==> config.mk <==
export PLATFORM = asap7
export DESIGN_NAME = i2c_frame_tx
export DESIGN_NICKNAME = d
export VERILOG_FILES = /design/src/rtl/i2c_frame_tx.sv
export SDC_FILE = /design/constraint.sdc
export NUM_CORES = 1
export LEC_CHECK = 0
export BUFFER_PORTS_ARGS = -buffer_cell BUFx2_ASAP7_75t_R
export CORE_MARGIN = 1.5
export CORE_UTILIZATION = 42
export CORNER = TC
export CTS_BUF_LIST = BUFx8_ASAP7_75t_R
export CTS_CLUSTER_DIAMETER = 8
export CTS_CLUSTER_SIZE = 16
export DETAILED_ROUTE_END_ITERATION = 16
export GPL_TIMING_DRIVEN = 0
export PLACE_DENSITY = 0.73
export SYNTH_ARGS = -nofsm -noshare
export SYNTH_HDL_FRONTEND = slang
export SYNTH_SLANG_ARGS = --single-unit
==> constraint.sdc <==
# times in ps, capacitances in fF
create_clock -name CLK -period 300 [get_ports CLK]
set_input_delay 45 -clock CLK [delete_from_list [all_inputs] [get_ports CLK]]
set_output_delay 45 -clock CLK [all_outputs]
set_load 1 [all_outputs]
==> src/rtl/i2c_frame_tx.sv <==
// I2C write engine: START, address byte (write), two data bytes, STOP.
// SCL/SDA_OE are decoded from the FSM state so a reset releases the bus at once.
module i2c_frame_tx #(
   parameter int          CLK_DIV  = 4,
   parameter logic [6:0]  DEV_ADDR = 7'h1A
) (
   input  logic        CLK,
   input  logic        NRESET,
   input  logic        i_START,
   input  logic [15:0] i_DATA,
   output logic        o_BUSY,
   output logic        o_DONE,
   output logic        o_ACK_ERR,
   output logic        SCL,
   output logic        SDA_OE,
   input  logic        SDA_IN
);

   localparam int TW = (CLK_DIV > 2) ? $clog2(CLK_DIV) : 1;
   localparam logic [TW-1:0] TMAX = TW'(CLK_DIV - 1);

   typedef enum logic [2:0] {
      S_IDLE, S_START, S_BIT, S_ACK, S_STOP, S_DONE
   } state_t;

   state_t        state_q, state_d;
   logic [TW-1:0] tmr_q, tmr_d;
   logic [1:0]    qtr_q, qtr_d;
   logic [2:0]    bit_q, bit_d;
   logic [1:0]    byte_q, byte_d;
   logic [23:0]   shift_q, shift_d;
   logic          err_q, err_d;
   logic          nack_q, nack_d;
   logic          wrap;

   always_ff @(posedge CLK or negedge NRESET) begin
      if (!NRESET) begin
         state_q <= S_IDLE;
         tmr_q   <= '0;
         qtr_q   <= '0;
         bit_q   <= '0;
         byte_q  <= '0;
         shift_q <= '0;
         err_q   <= 1'b0;
         nack_q  <= 1'b0;
      end else begin
         state_q <= state_d;
         tmr_q   <= tmr_d;
         qtr_q   <= qtr_d;
         bit_q   <= bit_d;
         byte_q  <= byte_d;
         shift_q <= shift_d;
         err_q   <= err_d;
         nack_q  <= nack_d;
      end
   end

   assign wrap = (tmr_q == TMAX);

   always_comb begin
      state_d = state_q;
      tmr_d   = tmr_q;
      qtr_d   = qtr_q;
      bit_d   = bit_q;
      byte_d  = byte_q;
      shift_d = shift_q;
      err_d   = err_q;
      nack_d  = nack_q;
      SCL     = 1'b1;
      SDA_OE  = 1'b0;

      // Quarter timing runs in every timed state; IDLE and DONE force it to zero.
      if (state_q != S_IDLE && state_q != S_DONE) begin
         tmr_d = wrap ? '0 : tmr_q + TW'(1);
         qtr_d = wrap ? qtr_q + 2'd1 : qtr_q;
      end

      case (state_q)
         S_IDLE: begin
            tmr_d = '0;
            qtr_d = '0;
            if (i_START) begin
               shift_d = {DEV_ADDR, 1'b0, i_DATA};
               err_d   = 1'b0;
               nack_d  = 1'b0;
               bit_d   = '0;
               byte_d  = '0;
               state_d = S_START;
            end
         end
         S_START: begin
            SDA_OE = (qtr_q == 2'd1);
            if (wrap && qtr_q == 2'd1) begin
               qtr_d   = '0;
               state_d = S_BIT;
            end
         end
         S_BIT: begin
            SCL    = qtr_q[1];
            SDA_OE = ~shift_q[23];
            if (wrap && qtr_q == 2'd3) begin
               shift_d = {shift_q[22:0], 1'b0};
               if (bit_q == 3'd7) begin
                  bit_d   = '0;
                  state_d = S_ACK;
               end else begin
                  bit_d = bit_q + 3'd1;
               end
            end
         end
         S_ACK: begin
            SCL = qtr_q[1];
            // Sample late in the SCL-high half so the slave has settled.
            if (wrap && qtr_q == 2'd2) begin
               nack_d = SDA_IN;
               if (SDA_IN) err_d = 1'b1;
            end
            if (wrap && qtr_q == 2'd3) begin
               if (nack_q || byte_q == 2'd2) begin
                  state_d = S_STOP;
               end else begin
                  byte_d  = byte_q + 2'd1;
                  state_d = S_BIT;
               end
            end
         end
         S_STOP: begin
            SCL    = (qtr_q != 2'd0);
            SDA_OE = (qtr_q != 2'd2);
            if (wrap && qtr_q == 2'd2) begin
               tmr_d   = '0;
               qtr_d   = '0;
               state_d = S_DONE;
            end
         end
         S_DONE: begin
            tmr_d   = '0;
            qtr_d   = '0;
            state_d = S_IDLE;
         end
         default: begin
            state_d = S_IDLE;
         end
      endcase
   end

   assign o_BUSY    = (state_q != S_IDLE);
   assign o_DONE    = (state_q == S_DONE);
   assign o_ACK_ERR = err_q;

endmodule

* Yosys cells after proc, flatten, opt, wreduce, memory -nomap -nowiden
Index checks and enable logic that the tools add are counted.
Word-level totals: register bits after elaboration 38, bits of input ports 20
Operators by class: eq/ne operators 22, bitwise operators 1, muxes and demuxes 36, add/sub/neg operators 4, reductions and logical operators 17
Operator list (number):
- $mux W24 | 2
- $pmux W24 S2 | 1
- $mux W3 | 10
- $mux W2 | 10
- $ne A2 B2 Y1 const B | 10
- $pmux W3 S5 | 1
- $eq A3 B3 Y1 const B | 3
- $eq A2 B2 Y1 const B | 4
- $pmux W2 S2 | 2
- $reduce_and A4 Y1 | 2
- $add A2 B1 Y2 const B | 3
- $eq A3 B2 Y1 const B | 2
- $pmux W1 S2 | 3
- $pmux W2 S3 | 1
- $pmux W3 S2 | 1
- $reduce_and A3 Y1 | 2
- $reduce_and A6 Y1 | 1
- $reduce_bool A2 Y1 | 3
- $logic_and A1 B1 Y1 | 4
- $mux W1 | 4
- $reduce_or A2 Y1 | 2
- $add A3 B1 Y3 const B | 1
- $eq A3 B1 Y1 const B | 1
- $logic_not A3 Y1 | 1
- other kinds (6) | 6

* Longest topological paths before layout
Gate-level depths: netlist of run 1.
word-level depth 5, depth in mapped cells 8

* Worst setup path before layout of run 1
No wires, ideal clock.
path type register to register, start reg tmr_q[0], end reg shift_q[10], arrival time 241.9 ps, period minus slack after synthesis 267.7 ps, stages on the path, launching flop included 6, path buffers 1, path slack 32.3 ps, required time 274.2 ps, cells stage by stage DFFASRHQNx1 OR4x1 AND2x2 OR3x2 BUFx2 AOI21x1
Between the ends: word-level cells in the longest chain between the ends 4
Ends and longest elaborated chain:
- start, declared | line 27 | logic [TW-1:0] tmr_q, tmr_d;
- start signal, assigned | line 48 | tmr_q <= tmr_d;
- $eq A2 B2 Y1 | line 58 | assign wrap = (tmr_q == TMAX);
- $logic_and A1 B1 Y1 | line 101 | if (wrap && qtr_q == 2'd3) begin
- $ne A2 B2 Y1 (no line)
- $reduce_and A3 Y1 (no line)
- end signal, assigned | line 52 | shift_q <= shift_d;
- end, declared | line 31 | logic [23:0] shift_q, shift_d;
No other way between the ends. A chain may end at the register's enable or synchronous reset.

* Worst setup path in the final report of run 1
start reg state_q[1], end out SDA_OE
Between the ends: word-level cells in the longest chain between the ends 2, elaborated cells between the ends (all ways) 4, those cells by class 3 x eq/ne; 1 x mux
Ends and longest elaborated chain:
- start, declared | line 26 | state_t state_q, state_d;
- start signal, assigned | line 47 | state_q <= state_d;
- $eq A3 B3 Y1 (tied with other cells) | line 78 | case (state_q)
- $pmux W1 S3 (*) | line 78
- end, declared | line 15 | output logic SDA_OE,
Every way passes the cells marked *; elsewhere a longest branch is shown, timed or not.

==> run summary, run 1 <==
Status: finished clean
Core area: 67.80 µm²
Post-route ant nets: 0
Reg area: 14.41 µm²
Post-synth top area share: 48.69%
Gr usage total: 4.976%
Syn Std Cell Area: 29.58 µm²
Wirelength per Cell: 1.577 µm
Clock buffer depth: 2
Gate Count Post-Synth: 189
DR vias: 2005
Crit path kind: flop to output pin
First-pass GRT wire length: 835 µm
Die area: 129.8 µm²
Area of the multi-input gates: 13.49 µm²
Worst vdd ir: 5.589 mV
Slowest CP cell: DFFASRHQNx1
Residual DRC: 0
Worst-path clk slew: 15 ps
Fin. Hold Viols: 0
Reg2reg end: shift_q[9]
Worst reg-to-reg setup slack: 14 ps
Die X: 11.39 µm
Comb power frac: 44.1%
Area leader, netlist: DFFASRHQNx1
GR Overflow Total: 0
Worst slew pin tran: 162.6 ps
Inst Count DP: 310
Setup_tns: 0 ps
Max Clk Rate: 3413 MHz
Warnings, synthesis: 1
Clock power share: 16.2%
WP data arrival: 248 ps
Cells on Worst Hold Path: 2
Root buf cell: BUFx8
TritonCTS clock tree: built
Insertion delay to the later sink of the worst-skew pair: 47 ps
Critical Path RT: 255 ps
Pwr dens: 20850 nW/µm²
Startpoint Class: flop
Share of cells above drive strength 1: 32.05%
Area grow syn2layout: 21.73%
DR pass1 iterations: 3
CP bufs+invs: 3
Cell Chain, Critical Path: BUFx3, NAND2x1, INVx1, AND2x2, AO21x1, BUFx2
Worst R2R Start: tmr_q[0]
Kind of end point of the critical path: output pin
CTS Buf Count: 5
Largest net degree at the start of global routing: 39
Total of max-cap violations: 0
Relative slew slack: 49.20%
Synthesized flop and latch total: 38
Initial DRC count: 45
Post-CTS Hold Buffers: 0
Vias per cell: 6.285
Antenna diode count: 0
Reg power frac: 39.7%
Switch share: 37.48%
Unrepaired setup endpoints after global routing: false
Post-synthesis sequential area ratio: 48.69%
Placed wire-length estimate: 385 µm
Tcrit/Tclk final: 97.66%
NetSw: 0.0002815 W
Tmin final: 293.0 ps
Max H-tree Level: 2
# fillers: 384
Pint: 0.0004695 W
Cell count of the worst reg-to-reg path: 5
Vias in the first global route: 1823
Hold path start: SDA_IN
Yosys cell types: 32
Final setup viols: 0
Io pins: 25
Crit-path max FO: 10
Starting Density: 43.63%
Final nets: 278
Post-route insts no fill: 319
Final Slew Violations: 0
FP Rows: 30
Setup Skew: 2.184 ps
IO buf count: 24
Lkg Pwr: 25.02 nW
Worst hold path class: primary input to flop
Placer Congestion: 0.5289
Hold Path End: o_ACK_ERR
Total Routed Length: 503 µm
Delay-heaviest family, CP: buffers and inverters
Sink Count: 38
Die Ht: 11.39 µm
Synthesized area per cell: 0.1565 µm²
Critical path's largest stage delay: 61 ps
Main area contributors after synthesis: DFFASRHQNx1 (49%), OA211x2 (7.5%), AOI21x1 (6.7%)
[layout by cell type, fill, tap and decap left out, types with 2 or more instances in the layout]
master,netlist,routed
OA211x2,19,19
DFFASRHQNx1,38,38
OR2x2,2,2
OR4x1,2,2
BUFx3,1,3
NAND2x1,22,22
NOR2x1,5,5
OR3x1,8,8
INVx4,1,2
OA21x2,3,3
OAI21x1,3,3
AND3x1,6,6
INVx1,12,11
OAI22x1,7,7
BUFx8,0,6
TIEHIx1,1,38
AO32x1,2,2
AOI21x1,17,17
AO21x1,9,9
BUFx2,7,30
BUFx6f,3,3
AOI22x1,3,3
INVx2,0,2
AND2x2,8,8
[worst max path at each step]
| stage | startpoint | end | slack, ps | cells past startpoint |
|---|---|---|---|---|
| 3_3_place_gp | tmr_q[0] | shift_q[15] | 13 | 5 |
| 4_1_cts | state_q[1] | SDA_OE | 0.1 | 6 |
| 5_1_grt | state_q[1] | SDA_OE | 0.6 | 6 |
| 6_report | state_q[1] | SDA_OE | 7 | 6 |
| 3_5_place_dp | tmr_q[0] | shift_q[9] | 11 | 5 |
| 2_1_floorplan | tmr_q[0] | shift_q[10] | 32 | 5 |
[metrics by stage]
stage          total power, W  instance area (µm²)  util [%]  setup slack (ps)  hold slack, ps
3_3_place_gp        0.0006269                34.70     51.18             13.29           56.43
6_report            0.0007510                36.01     53.12             7.028           18.79
3_5_place_dp        0.0006312                34.70     51.18             10.65           56.96
4_1_cts             0.0007527                35.91     52.97            0.1353           18.99
2_1_floorplan       0.0005798                31.20         -             32.31           23.84
5_1_grt             0.0007806                36.01     53.12            0.5830           17.76
[cell families after synthesis]
kind of cell	Yosys count	synth area share, %
xor gates and xnor gates	2	1.084
AOI/OAI and AO/OA	66	26.32
other	1	0.1479
buffers and inverters	24	5.569
DFF	38	48.69
and+or+nand+nor	58	18.19
[synthesized netlist by cell type, drive strengths merged]
library cell   n
AND2           8
AND3           7
AND4           1
AO21           9
AO22           1
AO221          1
AO32           2
AOI21         17
AOI211         1
AOI22          3
BUF           11
DFFASRHQN     38
INV           13
NAND2         22
NOR2           6
NOR3           1
OA21           3
OA211         19
OAI21          3
OAI22          7
OR2            2
OR3            9
OR4            2
TIEHI          1
XNOR2          1
XOR2           1
[metal layers]
layer,global-route usage (%),wire (µm)
M2,11.95,209
M3,9.100,241
M4,1.302,27
M5,2.100,24
M6,0,0
M7,0,0
[final cells by class]
cell class              instances  share of cell area [%]
tie cells                      38                   4.615
inverters                      13                   1.741
flip-flops and latches         38                   40.00
multi-input cells             126                   37.45
clock buffers                   6                   2.915
repair buffers                 25                   5.101
clock inverters                 2                  0.4049
well taps                      60                   4.858
plain buffers                  11                   2.915
[power by group through the flow]
stage | logic [W] | registers, W | clock network (W)
after floorplan | 0.000285 | 0.000295 | 0
after global placement | 0.000326 | 0.000301 | 0
after detailed placement | 0.000329 | 0.000303 | 0
after CTS | 0.000330 | 0.000299 | 0.000124
after global routing | 0.000350 | 0.000303 | 0.000128
final | 0.000331 | 0.000298 | 0.000122
[state kept, by name, summed over array words and instances, names as in the netlist]
| name | flops |
|---|---|
| state_q | 3 |
| o_ACK_ERR | 1 |
| nack_q | 1 |
| qtr_q | 2 |
| shift_q | 24 |
| tmr_q | 2 |
| byte_q | 2 |
| bit_q | 3 |
[worst reg2reg max path: stages, from the launching register on]
cell and delay, ps:
DFFASRHQNx1 79, OR4x1 53, AND2x2 28, OR3x2 44, BUFx2 43, AOI21x1 21
[timing repair]
item,CTS,global route
cloned,0,0
setup buffers,0,1
setup endpoints to repair,1,1
resized for setup,1,1
endpoints found under the hold margin,0,0
(Power assumes the default switching activity.)
==> run 2, diff against run 1 <==
Clock period 300 ps to 290 ps, I/O delays scaled along.
==> run summary, run 2 (same netlist as run 1, synthesis figures left out) <==
Final std cell area, no fill: 36.99 µm² (was 36.01 µm²)
Most frequent cells in the layout: DFFASRHQNx1 (38), TIEHIx1 (38), BUFx2 (30) (unchanged)
Starting Density: 43.63% (unchanged)
First-pass GRT wire length: 840 µm (was 835 µm)
Pwr dens: 21840 nW/µm² (was 20850 nW/µm²)
Critical Path RT: 318 ps (was 255 ps)
Tcrit/Tclk final: 97.62%
Final Slew Violations: 0 (unchanged)
Total of max-cap violations: 0 (unchanged)
Setup_tns: 0 ps (unchanged)
Antenna diode count: 0 (unchanged)
IO buf count: 24 (unchanged)
Sink Count: 38 (unchanged)
Crit-path max FO: 10 (unchanged)
Placer Congestion: 0.5289 (unchanged)
Largest net degree at the start of global routing: 39 (unchanged)
Most flops, register: shift_q (unchanged)
DR vias: 2030 (was 2005)
Die area: 129.8 µm² (unchanged)
Core area: 67.80 µm² (unchanged)
Vias in the first global route: 1846 (was 1823)
Hold path start: SDA_IN (unchanged)
GR Overflow Total: 0 (unchanged)
Final setup viols: 0 (unchanged)
Kind of end point of the critical path: flop (was output pin)
Max reg flops: 24 (unchanged)
Tmin final: 283.1 ps
Post-route ant nets: 0 (unchanged)
Total Routed Length: 520 µm (was 503 µm)
Post-CTS Hold Buffers: 0 (unchanged)
Crit path kind: flop to flop (was flop to output pin)
DR pass1 iterations: 3 (unchanged)
Worst R2R Start: qtr_q[1] (was tmr_q[0])
CTS Buf Count: 5 (unchanged)
Crit. Startpoint: qtr_q[1] (was state_q[1])
Insertion delay to the later sink of the worst-skew pair: 47 ps (about the same)
Clock buffer depth: 2 (unchanged)
Share of cells above drive strength 1: 35.07% (was 32.05%)
Io pins: 25 (unchanged)
Max H-tree Level: 2 (unchanged)
Max Clk Rate: 3532 MHz
Fin. Hold Viols: 0 (unchanged)
Die X: 11.39 µm (unchanged)
TritonCTS clock tree: built (unchanged)
Gr usage total: 5.004% (was 4.976%)
Final nets: 287 (was 278)
Status: finished clean (unchanged)
Area grow syn2layout: 25.04% (was 21.73%)
WP data arrival: 311 ps (was 248 ps)
Lkg Pwr: 26.54 nW (was 25.02 nW)
Vias per cell: 6.189 (was 6.285)
Placed wire-length estimate: 385 µm (unchanged)
Unrepaired setup endpoints after global routing: false (unchanged)
# fillers: 377 (was 384)
Relative slew slack: 49.28% (was 49.20%)
Worst vdd ir: 5.803 mV (was 5.589 mV)
Setup Skew: 1.945 ps (was 2.184 ps)
Dpl cell area: 34.70 µm² (unchanged)
Residual DRC: 0 (unchanged)
Worst-path clk slew: 15 ps (about the same)
Regs by FF count: shift_q x24, bit_q x3, state_q x3 (unchanged)
Wirelength per Cell: 1.585 µm (was 1.577 µm)
Initial DRC count: 80 (was 45)
Root buf cell: BUFx8 (unchanged)
Final Core Density: 54.56% (was 53.12%)
Startpoint Class: flop (unchanged)
Worst slew pin tran: 162.3 ps (was 162.6 ps)
FP Rows: 30 (unchanged)
Die Ht: 11.39 µm (unchanged)
Worst hold path class: primary input to flop (unchanged)
## run 2: cell types whose count changed in the layout (fill, tap and decap cells not counted)
cell     change
INVx1        -1
INVx2        +1
NAND2x2      +1
BUFx3        +7
NAND2x1      -1
BUFx6f       +2
## run 2: stage by stage
| stage | std cells | power, W | setup slack, ps | hold slack [ps] |
|---|---|---|---|---|
| detailed placement | 310 | 0.0006530 | 0.6450 | 56.96 |
| global placement | 310 | 0.0006485 | 3.293 | 56.43 |
| global route | 328 | 0.0008395 | 0.1278 | 16.26 |
| CTS | 320 | 0.0007844 | 2.823 | 17.49 |
| finish | 328 | 0.0008077 | 6.894 | 17.65 |
| floorplan | 226 | 0.0005998 | 22.31 | 22.34 |
## run 2: critical path, cell delays in order, from the launching register on
cell         delay [ps]
DFFASRHQNx1          77
OR4x1                52
AND2x2               27
OR3x2                43
BUFx2                42
AOI21x1              19
## run 2: cell type report
class                      count  area, µm²  area share [%]
multi-input combinational    126      13.54           36.62
clock inverter                 2     0.1458          0.3942
tap                           60      1.750           4.730
buffer                        11      1.108           2.996
sequential                    38      14.41           38.94
inverter                      13     0.6415           1.734
timing repair buffer          34      2.683           7.253
clock buffer                   6      1.050           2.838
tie                           38      1.662           4.493
## run 2: final timing paths
check | to | slack (ps) | cells past startpoint
max | shift_q[9] | 7 | 5
min | o_ACK_ERR | 18 | 2
max reg2reg | shift_q[9] | 7 | 5
min reg2reg | bit_q[2] | 56 | 1
max in group asynchronous | shift_q[8] | 233 | 1
min in group asynchronous | shift_q[15] | 22 | 1
## run 2: metal layers
| metal | track usage [%] | vias to the layer above | routed length [µm] |
|---|---|---|---|
| M1 | - | 785 | - |
| M2 | 11.86 | 1130 | 208 |
| M5 | 2.100 | 0 | 25 |
| M4 | 1.302 | 22 | 34 |
| M3 | 9.294 | 93 | 251 |
| M6 | 0 | 0 | 0 |
| M7 | 0 | - | 0 |
## run 2: repair_timing
| item | in CTS | in global routing |
|---|---|---|
| endpoints found under the setup margin | 2 | 8 |
| resized for setup | 3 | 2 |
| pin swaps | 0 | 0 |
| setup buffers | 2 | 8 |
## run 2: power by group
| group | internal [W] | switching [W] | total [W] |
|---|---|---|---|
| combinational | 0.000188 | 0.000186 | 0.000374 |
| clock | 0.0000727 | 0.0000536 | 0.000126 |
| sequential | 0.000248 | 0.0000594 | 0.000308 |
| total | 0.000509 | 0.000299 | 0.000808 |
==> run 3, diff against run 2 <==
Settings changed: CTS_CLUSTER_SIZE 16 to default, MAX_ROUTING_LAYER from default to M5.
==> run summary, run 3 (same netlist as run 1, synthesis figures left out) <==
CP bufs+invs: 1 (unchanged)
Cells on Worst Hold Path: 2 (unchanged)
Antenna diode count: 0 (unchanged)
NetSw: 0.0002983 W (was 0.0002991 W)
Tmin final: 282.7 ps (was 283.1 ps)
Vias in the first global route: 1850 (was 1846)
Delay-heaviest family, CP: simple AND/OR/NAND/NOR gates (unchanged)
GR Overflow Total: 0 (unchanged)
Post-route ant nets: 0 (unchanged)
Cell count of the worst reg-to-reg path: 5 (unchanged)
FP Rows: 30 (unchanged)
Final std cell area, no fill: 36.99 µm² (unchanged)
Cell Chain, Critical Path: OR4x1, AND2x2, OR3x2, BUFx2, AOI21x1 (unchanged)
Relative slew slack: 48.00% (was 49.28%)
Critical path's largest stage delay: 77 ps (about the same)
IO buf count: 24 (unchanged)
Status: finished clean (unchanged)
Inst Count DP: 310 (unchanged)
Most flops, register: shift_q (unchanged)
Hold path start: SDA_IN (unchanged)
DR pass1 iterations: 2 (was 3)
Crit path kind: flop to flop (unchanged)
Lkg Pwr: 26.54 nW (unchanged)
WP data arrival: 311 ps (about the same)
Area grow syn2layout: 25.04% (unchanged)
Die X: 11.39 µm (unchanged)
Worst hold path class: primary input to flop (unchanged)
Uppermost layer routed: M5 (unchanged)
Final nets: 287 (unchanged)
Clock buffer depth: 2 (unchanged)
Wirelength per Cell: 1.585 µm (unchanged)
Gr usage total: 6.518% (was 5.004%)
Vias per cell: 6.125 (was 6.189)
Starting Density: 43.63% (unchanged)
Worst reg-to-reg setup slack: 7 ps (about the same)
Dpl cell area: 34.70 µm² (unchanged)
Worst R2R Start: qtr_q[1] (unchanged)
Initial DRC count: 75 (was 80)
Post-CTS Hold Buffers: 0 (unchanged)
Max H-tree Level: 2 (unchanged)
TritonCTS clock tree: built (unchanged)
Comb power frac: 46.3% (about the same)
First-pass GRT wire length: 839 µm (was 840 µm)
Kind of end point of the critical path: flop (unchanged)
Share of cells above drive strength 1: 35.07% (unchanged)
Post-route insts no fill: 328 (unchanged)
Worst vdd ir: 5.796 mV (was 5.803 mV)
Die area: 129.8 µm² (unchanged)
Regs by FF count: shift_q x24, bit_q x3, state_q x3 (unchanged)
Crit. Startpoint: qtr_q[1] (unchanged)
Wire length on M4: 28 µm (was 34 µm)
Insertion delay to the later sink of the worst-skew pair: 47 ps (about the same)
M2 WL: 211 µm (was 208 µm)
Reg2reg end: shift_q[9] (unchanged)
Core area: 67.80 µm² (unchanged)
Critical Path RT: 318 ps (about the same)
Io pins: 25 (unchanged)
Residual DRC: 0 (unchanged)
Largest net degree at the start of global routing: 39 (unchanged)
Worst-path clk slew: 15 ps (about the same)
Most frequent cells in the layout: DFFASRHQNx1 (38), TIEHIx1 (38), BUFx2 (30) (unchanged)
Total of max-cap violations: 0 (unchanged)
Worst slew pin tran: 166.4 ps (was 162.3 ps)
Clock power share: 15.6% (about the same)
CTS Buf Count: 5 (unchanged)
Setup Skew: 1.800 ps (was 1.945 ps)
Placer Congestion: 0.5688 (was 0.5289)
Final Slew Violations: 0 (unchanged)
Startpoint Class: flop (unchanged)
Pint: 0.0005086 W (about the same)
Setup_tns: 0 ps (unchanged)
Fin. Hold Viols: 0 (unchanged)
Max Clk Rate: 3537 MHz (was 3532 MHz)
Tcrit/Tclk final: 97.49% (was 97.62%)
Switch share: 36.97% (was 37.03%)
Root buf cell: BUFx8 (unchanged)
Slowest CP cell: DFFASRHQNx1 (unchanged)
Sink Count: 38 (unchanged)
Final setup viols: 0 (unchanged)
Die Ht: 11.39 µm (unchanged)
Crit-path max FO: 10 (unchanged)
Pwr dens: 21810 nW/µm² (was 21840 nW/µm²)
Total Routed Length: 520 µm (unchanged)
DR vias: 2009 (was 2030)
Reg power frac: 38.2% (was 38.1%)
Placed wire-length estimate: 385 µm (unchanged)
M3 routed WL: 253 µm (was 251 µm)
Hold Path End: o_ACK_ERR (unchanged)
Max reg flops: 24 (unchanged)
Unrepaired setup endpoints after global routing: false (unchanged)
run 3: cell counts in the layout (fill, tap and decap cells not counted):
No cell type changed its count.
run 3: worst max-delay path by stage:
stage | endpoint | slack (ps) | cells after the start
floorplan | shift_q[10] | 22 | 5
global placement | shift_q[15] | 3 | 5
detailed placement | shift_q[9] | 0.6 | 5
CTS | SDA_OE | 3 | 6
global route | SDA_OE | 0.1 | 6
finish | shift_q[9] | 7 | 5
run 3: layer usage:
layer,track usage (%),vias to the layer above
M1,-,785
M2,11.95,1111
M3,9.221,93
M4,1.238,20
M5,2.198,0
M6,-,0
M7,-,-
run 3: final cells by class:
type | instances | area (µm²)
repair buffers | 34 | 2.683
tie cells | 38 | 1.662
flip-flops and latches | 38 | 14.41
fillers | 377 | 30.81
inverters | 13 | 0.6415
clock buffers | 6 | 1.050
plain buffers | 11 | 1.108
clock inverters | 2 | 0.1458
well taps | 60 | 1.750
multi-input cells | 126 | 13.54
run 3: timing repair:
action,CTS,global route
setup buffers,2,8
gates resized for setup,3,2
endpoints found under the setup margin,2,8
run 3: per-stage QoR:
step	utilization, %	power, W	setup slack (ps)	hold WS [ps]
2_1_floorplan	-	0.0005998	22.31	22.34
3_3_place_gp	51.18	0.0006485	3.250	56.44
3_5_place_dp	51.18	0.0006530	0.6010	56.96
4_1_cts	53.33	0.0007844	2.754	17.47
5_1_grt	54.56	0.0008396	0.1278	16.27
6_report	54.56	0.0008069	7.267	17.89
run 3: power groups by stage:
stage / registers (W) / clock network [W] / logic, W
5_1_grt: 0.000313 / 0.000133 / 0.000394
2_1_floorplan: 0.000305 / 0 / 0.000295
4_1_cts: 0.000310 / 0.000128 / 0.000347
3_5_place_dp: 0.000313 / 0 / 0.000340
3_3_place_gp: 0.000312 / 0 / 0.000337
6_report: 0.000308 / 0.000126 / 0.000373
